## config.mk

```make
export PLATFORM = ihp-sg13g2
export DESIGN_NAME = store_lane_formatter
export DESIGN_NICKNAME = d
export VERILOG_FILES = /design/src/rtl/mem_pkg.sv /design/src/rtl/store_lane_align.sv /design/src/rtl/store_lane_formatter.sv
export SDC_FILE = /design/constraint.sdc
export NUM_CORES = 1
export LEC_CHECK = 0
export BUFFER_PORTS_ARGS = -buffer_cell sg13g2_buf_2
export CAP_MARGIN = 20
export CORE_ASPECT_RATIO = 0.6
export CORE_MARGIN = 20
export CORE_UTILIZATION = 40
export CTS_CLUSTER_SIZE = 4
export DETAILED_ROUTE_END_ITERATION = 12
export HOLD_SLACK_MARGIN = 0.06
export MAX_ROUTING_LAYER = Metal4
export PLACE_DENSITY = 0.67
export SLEW_MARGIN = 20
export SYNTH_ARGS = -nofsm -noshare
export SYNTH_HDL_FRONTEND = slang
export SYNTH_SLANG_ARGS = --single-unit
```

## constraint.sdc

```tcl
create_clock -name clk -period 1.3 [get_ports clk]
set_clock_uncertainty 0.05 [all_clocks]
set_input_delay 0.26 -clock clk [delete_from_list [all_inputs] [get_ports clk]]
set_output_delay 0.26 -clock clk [all_outputs]
set_load 0.05 [all_outputs]
```

## src/rtl/mem_pkg.sv

```systemverilog
// rtl/mem_pkg.sv - shared memory-access encodings for the load and store paths
package mem_pkg;

  // Access size as driven by the control unit (SB/SH/SW and LB/LH/LW)
  typedef enum logic [1:0] {
    SZ_BYTE = 2'b00,
    SZ_HALF = 2'b01,
    SZ_WORD = 2'b10,
    SZ_RSVD = 2'b11
  } size_e;

  // Error codes reported alongside an aborted store
  localparam logic [1:0] ERR_NONE     = 2'b00;
  localparam logic [1:0] ERR_MISALIGN = 2'b01;
  localparam logic [1:0] ERR_TIMEOUT  = 2'b10;
  localparam logic [1:0] ERR_SIZE     = 2'b11;

  // Store formatter FSM states
  typedef enum logic [1:0] {
    IDLE = 2'b00,
    REQ  = 2'b01,
    DONE = 2'b10,
    ERR  = 2'b11
  } st_state_e;

endpackage

```

## src/rtl/store_lane_align.sv

```systemverilog
// rtl/store_lane_align.sv - replicates store data onto byte lanes and builds byte enables
module store_lane_align
  import mem_pkg::*;
(
  input  logic [1:0]  size,
  input  logic [1:0]  addr_lo,
  input  logic [31:0] data,
  output logic [31:0] wdata,
  output logic [3:0]  be,
  output logic        misaligned
);

  // Lane replication: the memory picks the right lane via be, so every lane carries the value
  always_comb begin
    wdata      = 32'h0;
    be         = 4'b0000;
    misaligned = 1'b0;
    case (size)
      SZ_BYTE: begin
        wdata = {4{data[7:0]}};
        be    = 4'b0001 << addr_lo;
      end
      SZ_HALF: begin
        wdata      = {2{data[15:0]}};
        be         = addr_lo[1] ? 4'b1100 : 4'b0011;
        misaligned = addr_lo[0];
      end
      SZ_WORD: begin
        wdata      = data;
        be         = 4'b1111;
        misaligned = (addr_lo != 2'b00);
      end
      default: begin
        wdata = 32'h0;
        be    = 4'b0000;
      end
    endcase
  end

endmodule

```

## src/rtl/store_lane_formatter.sv

```systemverilog
// rtl/store_lane_formatter.sv - formats a store and runs one req/ack memory write with timeout
module store_lane_formatter
  import mem_pkg::*;
#(
  parameter int DATA_W      = 32,
  parameter int ADDR_W      = 32,
  parameter int ACK_TIMEOUT = 15
) (
  input  logic              clk,
  input  logic              rst_n,
  input  logic              st_valid,
  output logic              st_ready,
  input  logic [1:0]        st_size,
  input  logic [ADDR_W-1:0] st_addr,
  input  logic [DATA_W-1:0] st_data,
  output logic              mem_req,
  output logic [ADDR_W-1:0] mem_addr,
  output logic [DATA_W-1:0] mem_wdata,
  output logic [3:0]        mem_be,
  input  logic              mem_ack,
  output logic              st_done,
  output logic              st_err,
  output logic [1:0]        st_err_code
);

  localparam int CNT_W = $clog2(ACK_TIMEOUT + 1);

  st_state_e         state, state_nx;
  logic [CNT_W-1:0]  cnt;
  logic [ADDR_W-1:0] addr_q;
  logic [DATA_W-1:0] wdata_q;
  logic [3:0]        be_q;
  logic [1:0]        err_q, err_nx;
  logic [DATA_W-1:0] fmt_wdata;
  logic [3:0]        fmt_be;
  logic              fmt_misal;
  logic              timeout_hit;

  store_lane_align u_align (
    .size       (st_size),
    .addr_lo    (st_addr[1:0]),
    .data       (st_data),
    .wdata      (fmt_wdata),
    .be         (fmt_be),
    .misaligned (fmt_misal)
  );

  // Last no-ack cycle of REQ: counter already shows ACK_TIMEOUT-1 completed waits
  assign timeout_hit = (cnt == CNT_W'(ACK_TIMEOUT - 1));

  // Next-state: reserved size outranks misalignment; ack outranks timeout
  always_comb begin
    state_nx = state;
    err_nx   = err_q;
    case (state)
      IDLE: begin
        if (st_valid) begin
          if (st_size == SZ_RSVD) begin
            state_nx = ERR;
            err_nx   = ERR_SIZE;
          end else if (fmt_misal) begin
            state_nx = ERR;
            err_nx   = ERR_MISALIGN;
          end else begin
            state_nx = REQ;
          end
        end
      end
      REQ: begin
        if (mem_ack) begin
          state_nx = DONE;
        end else if (timeout_hit) begin
          state_nx = ERR;
          err_nx   = ERR_TIMEOUT;
        end
      end
      DONE:    state_nx = IDLE;
      ERR:     state_nx = IDLE;
      default: state_nx = IDLE;
    endcase
  end

  // State, wait counter and the transaction registers held stable through REQ
  always_ff @(posedge clk) begin
    if (!rst_n) begin
      state   <= IDLE;
      cnt     <= '0;
      addr_q  <= '0;
      wdata_q <= '0;
      be_q    <= 4'b0000;
      err_q   <= ERR_NONE;
    end else begin
      state <= state_nx;
      err_q <= err_nx;
      if (state == REQ && state_nx == REQ) begin
        cnt <= cnt + 1'b1;
      end else begin
        cnt <= '0;
      end
      if (state == IDLE && st_valid) begin
        addr_q  <= {st_addr[ADDR_W-1:2], 2'b00};
        wdata_q <= fmt_wdata;
        be_q    <= fmt_be;
      end
    end
  end

  assign st_ready    = (state == IDLE);
  assign mem_req     = (state == REQ);
  assign mem_addr    = addr_q;
  assign mem_wdata   = wdata_q;
  assign mem_be      = (state == REQ) ? be_q : 4'b0000;
  assign st_done     = (state == DONE);
  assign st_err      = (state == ERR);
  assign st_err_code = (state == ERR) ? err_q : ERR_NONE;

endmodule

```

# --- Word level (Yosys, flattened, before mapping) ---
# Cells that the tools add are included.
word_totals:
  reg_bits: 74
  latch_bits: 0
  mem_bits_rw: 0
  mem_bits_ro: 0
  in_bits: 70
  output_inout_bits: 74
  wordCells: 47
  memories: 0
op_classes:
  n_addsub: 1
  mul: 0
  div_mod_pow: 0
  n_lt_le_gt_ge: 0
  n_eq_ne: 12
  n_shift: 1
  n_mux: 18
  n_bitwise: 0
  reduce_logical: 9
op_table:
  columns: ["op", "count"]
  rows:
  - ["32-bit one-hot mux with 3 select lines", 1]
  - ["2-bit 2-to-1 mux", 11]
  - ["4-bit one-hot mux with 3 select lines", 1]
  - ["2-bit == test, second input constant", 4]
  - ["4-bit 2-to-1 mux", 2]
  - ["2-bit by 1-bit == test with 1-bit output, second input constant", 3]
  - ["2-bit one-hot mux with 3 select lines", 1]
  - ["5-bit AND reduction", 1]
  - ["4-bit by 1-bit adder with 4-bit output, second input constant", 1]
  - ["4-bit == test, second input constant", 1]
  - ["2-bit logical NOT", 2]
  - ["2-bit != test, second input constant", 2]
  - ["2-bit one-hot mux with 2 select lines", 1]
  - ["2-bit nonzero test", 2]
  - ["1-bit by 2-bit << shifter with 4-bit output, first input constant", 1]
  - ["3-bit by 1-bit != test with 1-bit output, second input constant", 1]
  - ["1-bit logical AND", 2]
  - ["2-bit by 1-bit != test with 1-bit output, second input constant", 1]
  - ["1-bit one-hot mux with 2 select lines", 1]
  - ["2-bit AND reduction", 1]
  - ["2-bit OR reduction", 1]

# --- Longest topological paths before layout ---
# Gate-level depths: netlist (run 1).
depth:
  ltp_word: 9
  mapped_depth: 7
  mapped_depth_nobuf: 5

# --- Hierarchy ---
# From an unflattened synthesis (run 1), not the netlist that was laid out.
unflattened:
  cells_unflattened: 435
  area_unflattened_um2: 6733.2
by_module_without_submodules:
  columns: ["mod", "n_inst", "cells_per_inst", "area_each_um2", "seq_area_each_um2"]
  rows:
  - ["store_lane_formatter", 1, 339, 5807.9, 3625.2]
  - ["store_lane_align", 1, 96, 925.3, 0.0]

# --- Worst setup path after synthesis (run 1) ---
# OpenSTA, ideal clock, no wires.
synth_timing:
  path_type: "register -> register"
  from: "register state[1]"
  to: "register addr_q[18], in the netlist mem_addr[18]"
  setup_ps: 126
  arrival_time_ps: 914
  required_ps: 1124
  path_slack_ps: 210
  stages_incl_launch_ff: 8
  path_buffers: 2
  synth_period_minus_slack_ps: 1090
  cell_sequence: "dfrbpq_1 -> or2_1 -> inv_1 -> nand2_2 -> buf_2 -> buf_4 -> nand2_1 -> a21oi_1"
synth_between:
  elab_chain_len: 2
synth_lines:
  columns: ["element", "line_no", "rtl"]
  rows:
  - ["start, declared", "store_lane_formatter.sv:28", "st_state_e state, state_nx;"]
  - ["start signal, assigned", "store_lane_formatter.sv:93", "state <= state_nx;"]
  - ["2-bit logical NOT", null, null]
  - ["via st_ready", "store_lane_formatter.sv:12", "output logic st_ready,"]
  - ["1-bit logical AND", "store_lane_formatter.sv:100", "if (state == IDLE && st_valid) begin"]
  - ["end signal, assigned", "store_lane_formatter.sv:101", "addr_q <= {st_addr[ADDR_W-1:2], 2'b00};"]
  - ["end, declared", "store_lane_formatter.sv:30", "logic [ADDR_W-1:0] addr_q;"]
# The timed path passes the listed nets, and every way through them passes these cells.
# A chain may end at the register's enable or synchronous reset.

# --- Worst setup path after layout (run 1) ---
layout_timing:
  from: "register state[0]"
  to: "output mem_be[3]"
layout_between:
  elab_chain_len: 2
layout_lines:
  columns: ["element", "line_no", "rtl"]
  rows:
  - ["2-bit by 1-bit == test with 1-bit output", "store_lane_formatter.sv:112", "assign mem_be = (state == REQ) ? be_q : 4'b0000;"]
  - ["4-bit 2-to-1 mux", "store_lane_formatter.sv:112", null]
  - ["end, declared", "store_lane_formatter.sv:19", "output logic [3:0] mem_be,"]
# No other way between the ends.

==> results of run 1 <==
==> state kept, by name, summed over array words and instances (netlist names) <==
name and cells:
mem_addr 30, cnt 4, mem_wdata 32, state 2, err_q 2, be_q 4
==> power by group <==
part / switching, mW / internal (mW)
Combinational: 0.580 / 0.270
Clock: 0.759 / 1.85
Sequential: 0.0572 / 3.29
Total: 1.40 / 5.41
==> cells in the final DEF, fill, tap and decap left out, drive strengths merged <==
master  instances
tiehi          74
a221oi          8
or4             1
and2            8
nand2b          2
xnor2           1
a21oi          73
a22oi           1
tielo           2
mux2            8
nand2          89
or2             2
nor3            9
xor2            2
inv            12
o21ai          21
dfrbpq         74
nor2b           6
nor2           14
nand3          15
buf           210
and3            1
==> critical path, cell delays in order (launching register included) <==
cell and delay (ns):
dfrbpq_2 0.19, nor2b_2 0.17, and2_1 0.15, buf_8 0.10
==> worst paths after layout <==
kind / slack, ns / depth (start not counted) / end
worst max register to register: 0.13 / 6 / mem_wdata[2]$_SDFFE_PN0P_
worst min-delay path: 0.09 / 3 / mem_addr[16]$_SDFFE_PN0P_
worst min register to register: 0.24 / 2 / mem_addr[19]$_SDFFE_PN0P_
worst max-delay path: 0.08 / 3 / mem_be[3]
==> per-stage QoR <==
step                hold slack [ns]  total power, mW  instance area (sq um)  setup TNS (ns)
finish                       0.0874             6.81                   9060               0
global route                 0.0643             7.02                   9060       -0.000959
CTS                          0.0704             6.85                   9030               0
detailed placement            0.236             4.22                   8210               0
global placement              0.232             4.20                   8210               0
floorplan                     0.227             3.89                   6790               0
==> cell families after synthesis <==
logic type                after synthesis  share of synthesized area (%)
AOI/OAI and AO/OA                     103                           15.7
muxes                                   8                           2.32
and+or+nand+nor                       147                           18.6
xor gates and xnor gates                3                          0.696
buffers and inverters                  33                           4.52
other                                   2                          0.232
DFF                                    74                           57.9
==> cell type report <==
class / instances / area, sq um / area share (%)
flip-flops and latches: 74 / 3630 / 40.0
multi-input cells: 261 / 2340 / 25.8
repair buffers: 193 / 1730 / 19.1
clock buffers: 17 / 749 / 8.27
tie cells: 76 / 552 / 6.09
clock inverters: 6 / 32.7 / 0.361
inverters: 6 / 32.7 / 0.361
==> metal layers <==
layer	global-route usage [%]	routed length, microns
Metal5	-	0
Metal4	0	216
Metal3	14.0	7730
Metal2	18.6	8430
==> what timing repair did <==
action | in CTS | in global routing
pin swaps | 0 | 2
setup buffers | 3 | 0
setup endpoints to repair | 4 | 5
hold endpoints to repair | 0 | 0
resized for setup | 2 | 6
==> flow_summary_export.csv, run 1 <==
group,metric,value,unit
run_status,status,"finished with violations",
run_status,violations,"max-fanout violations",
global_routing,grt_start_max_net_pins,17,
route,drc,0,
sta,setup_viol,0,
power,leakage,402,nW
sta,fanout_violations,1,
global_routing,antenna_found_initial,0,
final_layout,fin_util,61.9,%
route,drt-total-wl,16400,microns
sta,fin_crit,1.22,ns
synthesis,synth_most_common_cell,"nand2_1",
synthesis,postSynthCellCount,370,
clock_tree,path_clk_slew,0.03,ns
route,dr_total_vias,3300,
sta,hold_viol,0,
synthesis,synthTopCellsByCount,"nand2_1, dfrbpq_1, a21oi_1",
clock_tree,hold_buffers,0,
floorplanning,dieHeight,137,microns
critical_path,rr_startpoint,"state[1]$_SDFF_PN0_",
route,drt_pass1_iterations,4,
flow_run,maxCapViolations,0,
global_routing,grt.total_usage,11.1,%
sta,period_share,93.8,%
synthesis,ys_seq_elements,74,
global_routing,grt_pass1_vias,3674,
route,postRouteAntennaNets,0,
floorplanning,coreArea,14600,sq um
floorplanning,row_count,24,
critical_path,path_class,"reg -> out",
sta,slew_headroom,91.3,%
final_layout,layout-area-overhead-vs-synth,44.8,%
sta,layout_setup_ws,0.0809,ns
synthesis,ys_warn_count,1,
min_path,hold_path.class,"in -> reg",
sta,worst_slew_pin_slew,0.217,ns
synthesis,synthTopCellsByArea,"dfrbpq_1, a21oi_1, nand2_1, o21ai_1, mux2_1",
critical_path,worstSetupStartpointType,"register",
floorplanning,fp.dieArea,27600,sq um
critical_path,worstPathArrival,0.91,ns
synthesis,synth_area_per_cell,16.9,sq um
sta,maxSlewViolCount,0,
clock_tree,clock_latency,0.29,ns
place,dp.cells,607,
place,io_buffers,141,
place,detailed_place_hpwl,13500,microns
global_routing,overflow,0,
min_path,worstHoldStart,"st_addr[16]",
power,max-vdd-ir-drop,7330,uV
critical_path,required,0.99,ns
critical_path,startpoint,"state[0]$_SDFF_PN0_",
critical_path,worstPathMaxFanout,7,
route,routed_via_density,5.21,
synthesis,yosysTopAreaCell,"dfrbpq_1",
critical_path,endpoint_kind,"output pin",
final_layout,fillers,804,
sta,fmax,0.820,GHz
floorplanning,ioPinCount,144,
route,drt-initial-drc-count,179,
clock_tree,cts_tree,"done",
power,powerDensity,751,nW/um^2
final_layout,drive_gt1_share,26.9,%
synthesis,yosysSeqAreaShare,57.9,%
synthesis,ys_types,28,
clock_tree,cts-root-buf,"buf_8",
floorplanning,start_util,42.8,%
place,pre_cts_ws,0.115,ns
clock_tree,cts.sinks,74,
clock_tree,numCtsBuffers,17,
synthesis,synthesis.area,6260,sq um
clock_tree,cts_buffer_depth,2,
final_layout,n_antenna_cell,0,
synthesis,synth_top_area_share,57.9,%
final_layout,final_cells,633,
floorplanning,die_x,201,microns
global_routing,grt_first_pass_wirelength,24800,microns
synthesis,synth-main-ff-cell,"dfrbpq_1",
floorplanning,taps,0,
clock_tree,cts_htree_levels,4,
route,post_drt_wl_per_cell,25.9,microns
final_layout,nets,699,
place,place.gp.congestion,0.701,
Note: power is estimated with default switching activity, not from simulation.
==> run 2, diff against run 1 <==
Settings changed: CORE_ASPECT_RATIO 0.6 to unset.
==> run 2 against run 1 <==
The run still ends with max-fanout violations unresolved. Core utilization grew 0.64 points. Wire length is essentially flat. Cell area grew 4.2%. Combinational power grew 12%. Clock power shrank 40%. Maximum frequency shrank 2.1%. Power shrank 14%. Critical endpoint unchanged. Sequential power is essentially flat. Non-clock buffer count grew 33. Die area shrank 1.2%. Worst setup slack lost 0.026 ns. First-iteration DRC count shrank 33%.
==> flow_summary_export.csv, run 2 (synthesis results as in run 1) <==
group,metric,value,unit
final_layout,final_cells,666,
final_layout,multi_input_area,2340,sq um
run_status,status,"finished with violations",
global_routing,grt_first_pass_wirelength,24500,microns
floorplanning,dieHeight,165,microns
floorplanning,row_count,32,
run_status,violations,"max-fanout violations",
clock_tree,cts_tree,"done",
critical_path,path_class,"reg -> out",
route,routed_via_density,5.10,
floorplanning,taps,0,
critical_path,worstPathCellList,"nor2b_2 -> and2_2 -> buf_8",
critical_path,startpoint,"state[0]$_SDFF_PN0_",
global_routing,antenna_found_initial,0,
final_layout,layout-area-overhead-vs-synth,50.9,%
final_layout,layout_commonest_cell,"buf_2",
route,dr_total_vias,3394,
place,place.gp.congestion,0.727,
critical_path,r2r_cells,7,
power,powerDensity,620,nW/um^2
critical_path,r2r_slack,0.12,ns
global_routing,overflow,0,
final_layout,fillers,801,
critical_path,rr_startpoint,"state[1]$_SDFF_PN0_",
sta,maxSlewViolCount,0,
clock_tree,cts.sinks,74,
power,leakage,418,nW
place,dp.cells,598,
critical_path,cp-endpoint,"mem_be[3]",
power,max-vdd-ir-drop,24500,uV
floorplanning,fp.dieArea,27300,sq um
route,post_drt_wl_per_cell,24.6,microns
sta,fmax,0.803,GHz
clock_tree,numCtsBuffers,17,
final_layout,n_antenna_cell,0,
sta,worst_slew_pin_slew,0.219,ns
sta,hold_viol,0,
min_path,min_path_cells,3,
clock_tree,cts-root-buf,"buf_4",
critical_path,worstPathMaxFanout,6,
place,detailed_place_hpwl,12800,microns
global_routing,grt.total_usage,11.1,%
sta,setup_viol,0,
route,drt_pass1_iterations,4,
global_routing,grt_pass1_vias,3656,
critical_path,worstSetupStartpointType,"register",
clock_tree,cts_buffer_depth,2,
critical_path,slowest_stage,"dfrbpq_2",
critical_path,required,0.99,ns
final_layout,seq_area,3630,sq um
sta,period_share,95.8,%
floorplanning,start_util,41.5,%
route,drt-total-wl,16400,microns
min_path,hold_path.class,"in -> reg",
sta,rsz0062_at_grt,"yes",
route,postRouteAntennaNets,0,
sta,fanout_violations,1,
final_layout,layout_common_cells,"buf_2, nand2_1, tiehi, a21oi_1, dfrbpq_1",
floorplanning,ioPinCount,144,
final_layout,nets,732,
flow_run,maxCapViolations,0,
clock_tree,path_clk_slew,0.03,ns
final_layout,drive_gt1_share,26.7,%
floorplanning,coreArea,15100,sq um
sta,slew_headroom,91.3,%
critical_path,rr_endpoint,"mem_addr[16]$_SDFFE_PN0P_",
sta,timing.hold.ws,0.0762,ns
route,drc,0,
global_routing,grt_start_max_net_pins,17,
critical_path,worstPathArrival,0.94,ns
clock_tree,clock_latency,0.33,ns
place,io_buffers,141,
sta,fin_crit,1.25,ns
critical_path,endpoint_kind,"output pin",
final_layout,largest_reg_flops,32,
route,drt-initial-drc-count,120,
floorplanning,die_x,165,microns
critical_path,worst_path_largest_cell_delay,0.20,ns
clock_tree,cts_htree_levels,4,
==> run 2: worst min-delay path by stage <==
stage                            endpoint  slack (ns)                      start
6_report        mem_wdata[8]$_SDFFE_PN0P_        0.08                 st_data[8]
4_1_cts        mem_wdata[10]$_SDFFE_PN0P_        0.06                st_data[10]
2_1_floorplan        be_q[0]$_SDFFE_PN0P_        0.23       be_q[0]$_SDFFE_PN0P_
3_3_place_gp    mem_addr[10]$_SDFFE_PN0P_        0.24  mem_addr[10]$_SDFFE_PN0P_
3_5_place_dp    mem_wdata[3]$_SDFFE_PN0P_        0.24  mem_wdata[3]$_SDFFE_PN0P_
5_1_grt         mem_wdata[8]$_SDFFE_PN0P_        0.06                 st_data[8]
==> run 2: area by class of cell <==
class / count / area share [%]
clock buffer: 17 / 4.15
clock inverter: 6 / 0.346
inverter: 6 / 0.346
multi-input combinational: 261 / 24.7
sequential: 74 / 38.4
tie: 76 / 5.84
timing repair buffer: 226 / 26.2
==> run 2: what timing repair did <==
item	CTS	global route
setup endpoints to repair	4	9
hold endpoints to repair	41	1
gates cloned	0	0
hold buffers	41	1
gates resized for setup	2	15
setup buffers	2	1
pin swaps	1	4
==> run 2: routing by layer <==
metal	wire [microns]	up-vias	track usage (%)
Metal4	212	0	0.270
Metal5	0	-	-
Metal1	-	1824	-
Metal3	7180	31	12.8
Metal2	8990	1539	19.9
==> run 2: critical path: cells and delay by family, from the launching register on <==
kind / cells / cell delay (ns)
buffers and inverters: 1 / 0.09
flip-flops: 1 / 0.20
AND/OR/NAND/NOR: 2 / 0.32
==> run 2: per-stage QoR <==
stage / TNS, ns / cell area [sq um] / total power, mW / util, % / worst slack [ns]
finish: 0 / 9440 / 5.85 / 62.6 / 0.0544
floorplan: 0 / 6790 / 3.89 / - / 0.210
CTS: 0 / 9340 / 5.86 / 61.8 / 0.000727
global placement: 0 / 8220 / 4.21 / 54.4 / 0.113
detailed placement: 0 / 8220 / 4.22 / 54.4 / 0.0918
global route: -0.0221 / 9440 / 6.05 / 62.6 / -0.0115
==> run 2: power breakdown <==
part           internal, mW  switching (mW)  total, mW
registers              3.28          0.0575       3.34
logic                 0.358           0.590      0.948
clock network         0.940           0.621       1.56
total                  4.58            1.27       5.85
==> run 3, diff against run 2 <==
Settings changed: CORE_MARGIN 20 to unset, PLACE_DENSITY 0.67 to 0.77.
==> run 3 against run 2 <==
The flow still finishes with violations (max-fanout violations). Final cell count grew 0.60%. Clock power barely moved. Flip-flop and latch count did not move.
==> flow_summary_export.csv, run 3 (synthesis results as in run 1) <==
group,metric,value,unit
clock_tree,cts_htree_levels,4,
route,post_drt_wl_per_cell,24.2,microns
min_path,min_path_cells,3,
power,powerDensity,618,nW/um^2
min_path,hold_end,"mem_addr[11]$_SDFFE_PN0P_",
final_layout,layout_common_cells,"buf_2, nand2_1, tiehi, a21oi_1, dfrbpq_1",
route,drt-initial-drc-count,184,
route,drc,0,
sta,worst_slew_pin_slew,0.221,ns
final_layout,seq_area,3630,sq um
sta,rsz0062_at_grt,"yes",
flow_run,maxCapViolations,0,
sta,hold_viol,0,
min_path,hold_path.class,"in -> reg",
power,leakage,420,nW
critical_path,worstPathCellList,"nor2b_2 -> buf_1 -> buf_1 -> nor2b_1 -> nand3_1 -> nor2_1",
floorplanning,ioPinCount,144,
route,routed_via_density,5.31,
sta,tns,0,ns
critical_path,cp_common_cell,"buf_1",
critical_path,slowest_stage,"nand3_1",
floorplanning,dieHeight,160,microns
clock_tree,cts_tree,"done",
route,dr_total_vias,3559,
floorplanning,start_util,41.5,%
clock_tree,cts.sinks,74,
power,max-vdd-ir-drop,16100,uV
place,dp.cells,598,
final_layout,layout-area-overhead-vs-synth,50.6,%
route,drt_pass1_iterations,4,
global_routing,grt_first_pass_wirelength,24900,microns
floorplanning,row_count,32,
final_layout,largest_reg_flops,32,
critical_path,startpoint,"state[0]$_SDFF_PN0_",
floorplanning,coreArea,15100,sq um
critical_path,r2r_cells,6,
critical_path,path_class,"reg -> reg",
global_routing,grt.total_usage,11.9,%
final_layout,nets,736,
route,postRouteAntennaNets,0,
floorplanning,taps,0,
sta,period_share,96.3,%
clock_tree,numCtsBuffers,17,
clock_tree,clock_latency,0.33,ns
floorplanning,fp.dieArea,25600,sq um
critical_path,required,1.45,ns
clock_tree,cts-root-buf,"buf_4",
critical_path,r2r_slack,0.05,ns
final_layout,layout_commonest_cell,"buf_2",
sta,fin_crit,1.25,ns
critical_path,worstPathMaxFanout,6,
sta,maxSlewViolCount,0,
clock_tree,path_clk_slew,0.03,ns
sta,setup_viol,0,
run_status,violations,"max-fanout violations",
clock_tree,cts_buffer_depth,2,
place,detailed_place_hpwl,12300,microns
sta,timing.hold.ws,0.0783,ns
critical_path,worst_path_largest_cell_delay,0.24,ns
final_layout,drive_gt1_share,26.0,%
critical_path,rr_startpoint,"state[0]$_SDFF_PN0_",
sta,fanout_violations,1,
critical_path,endpoint_kind,"register",
final_layout,multi_input_area,2340,sq um
sta,fmax,0.799,GHz
critical_path,rr_endpoint,"cnt[3]$_SDFF_PN0_",
final_layout,final_cells,670,
run_status,status,"finished with violations",
final_layout,n_antenna_cell,0,
global_routing,grt_start_max_net_pins,17,
power,power,5.83,mW
place,place.gp.congestion,0.713,
min_path,worstHoldStart,"st_addr[11]",
sta,slew_headroom,91.2,%
global_routing,overflow,0,
critical_path,worstPathArrival,1.40,ns
place,io_buffers,141,
final_layout,fillers,782,
critical_path,worstSetupStartpointType,"register",
route,drt-total-wl,16200,microns
global_routing,grt_pass1_vias,3660,
global_routing,antenna_found_initial,0,
floorplanning,die_x,160,microns
==> run 3: changes by cell type in the layout (fill, tap and decap cells not counted) <==
cell and change:
buf_4 -2, dlygate4sd3_1 +3, and2_1 -1, buf_2 +1, and2_2 +1, buf_1 +6, buf_8 -4
==> run 3: area by class of cell <==
class | instances | share of cell area, %
Tie cell | 76 | 5.85
Timing Repair Buffer | 230 | 26.0
Clock buffer | 17 | 4.16
Multi-Input combinational cell | 261 | 24.8
Inverter | 6 | 0.347
Sequential cell | 74 | 38.5
Clock inverter | 6 | 0.347
==> run 3: per-stage QoR <==
stage | instance area [sq um] | setup slack [ns] | utilization [%]
3_5_place_dp | 8170 | 0.136 | 54.1
5_1_grt | 9420 | -0.0253 | 62.4
2_1_floorplan | 6790 | 0.210 | -
3_3_place_gp | 8170 | 0.163 | 54.1
6_report | 9420 | 0.0484 | 62.4
4_1_cts | 9300 | 0.000444 | 61.6
==> run 3: power breakdown <==
part	switching [mW]	internal, mW	total, mW
sequential	0.0581	3.28	3.34
clock	0.617	0.940	1.56
combinational	0.585	0.344	0.929
==> run 3: repair_timing <==
| action | in CTS | in global routing |
|---|---|---|
| setup buffers | 2 | 2 |
| hold endpoints to repair | 41 | 4 |
| setup endpoints to repair | 4 | 5 |
| gates resized for setup | 4 | 8 |
| pin swaps | 2 | 3 |
| hold buffers | 41 | 4 |
==> run 3: worst max-delay path, delay by kind of cell (launching register included) <==
family                 cells  cell delay [ns]
AND/OR/NAND/NOR            4             0.69
flip-flops                 1             0.19
buffers and inverters      2             0.19
==> run 3: metal layers <==
metal   track usage (%)  wire length [microns]  up-vias
Metal5                -                      0        -
Metal4                0                    423        0
Metal3             13.1                   7010       80
Metal2             22.4                   8780     1646
Metal1                -                      -     1833
==> run 3: worst max-delay path by stage <==
stage,slack (ns),end,cells after the start
after floorplan,0.21,mem_addr[18]$_SDFFE_PN0P_,7
after global placement,0.16,mem_addr[29]$_SDFFE_PN0P_,7
after detailed placement,0.14,mem_addr[11]$_SDFFE_PN0P_,7
after CTS,0.0004,mem_be[3],3
after global routing,-0.03,mem_be[3],3
final,0.05,cnt[3]$_SDFF_PN0_,6
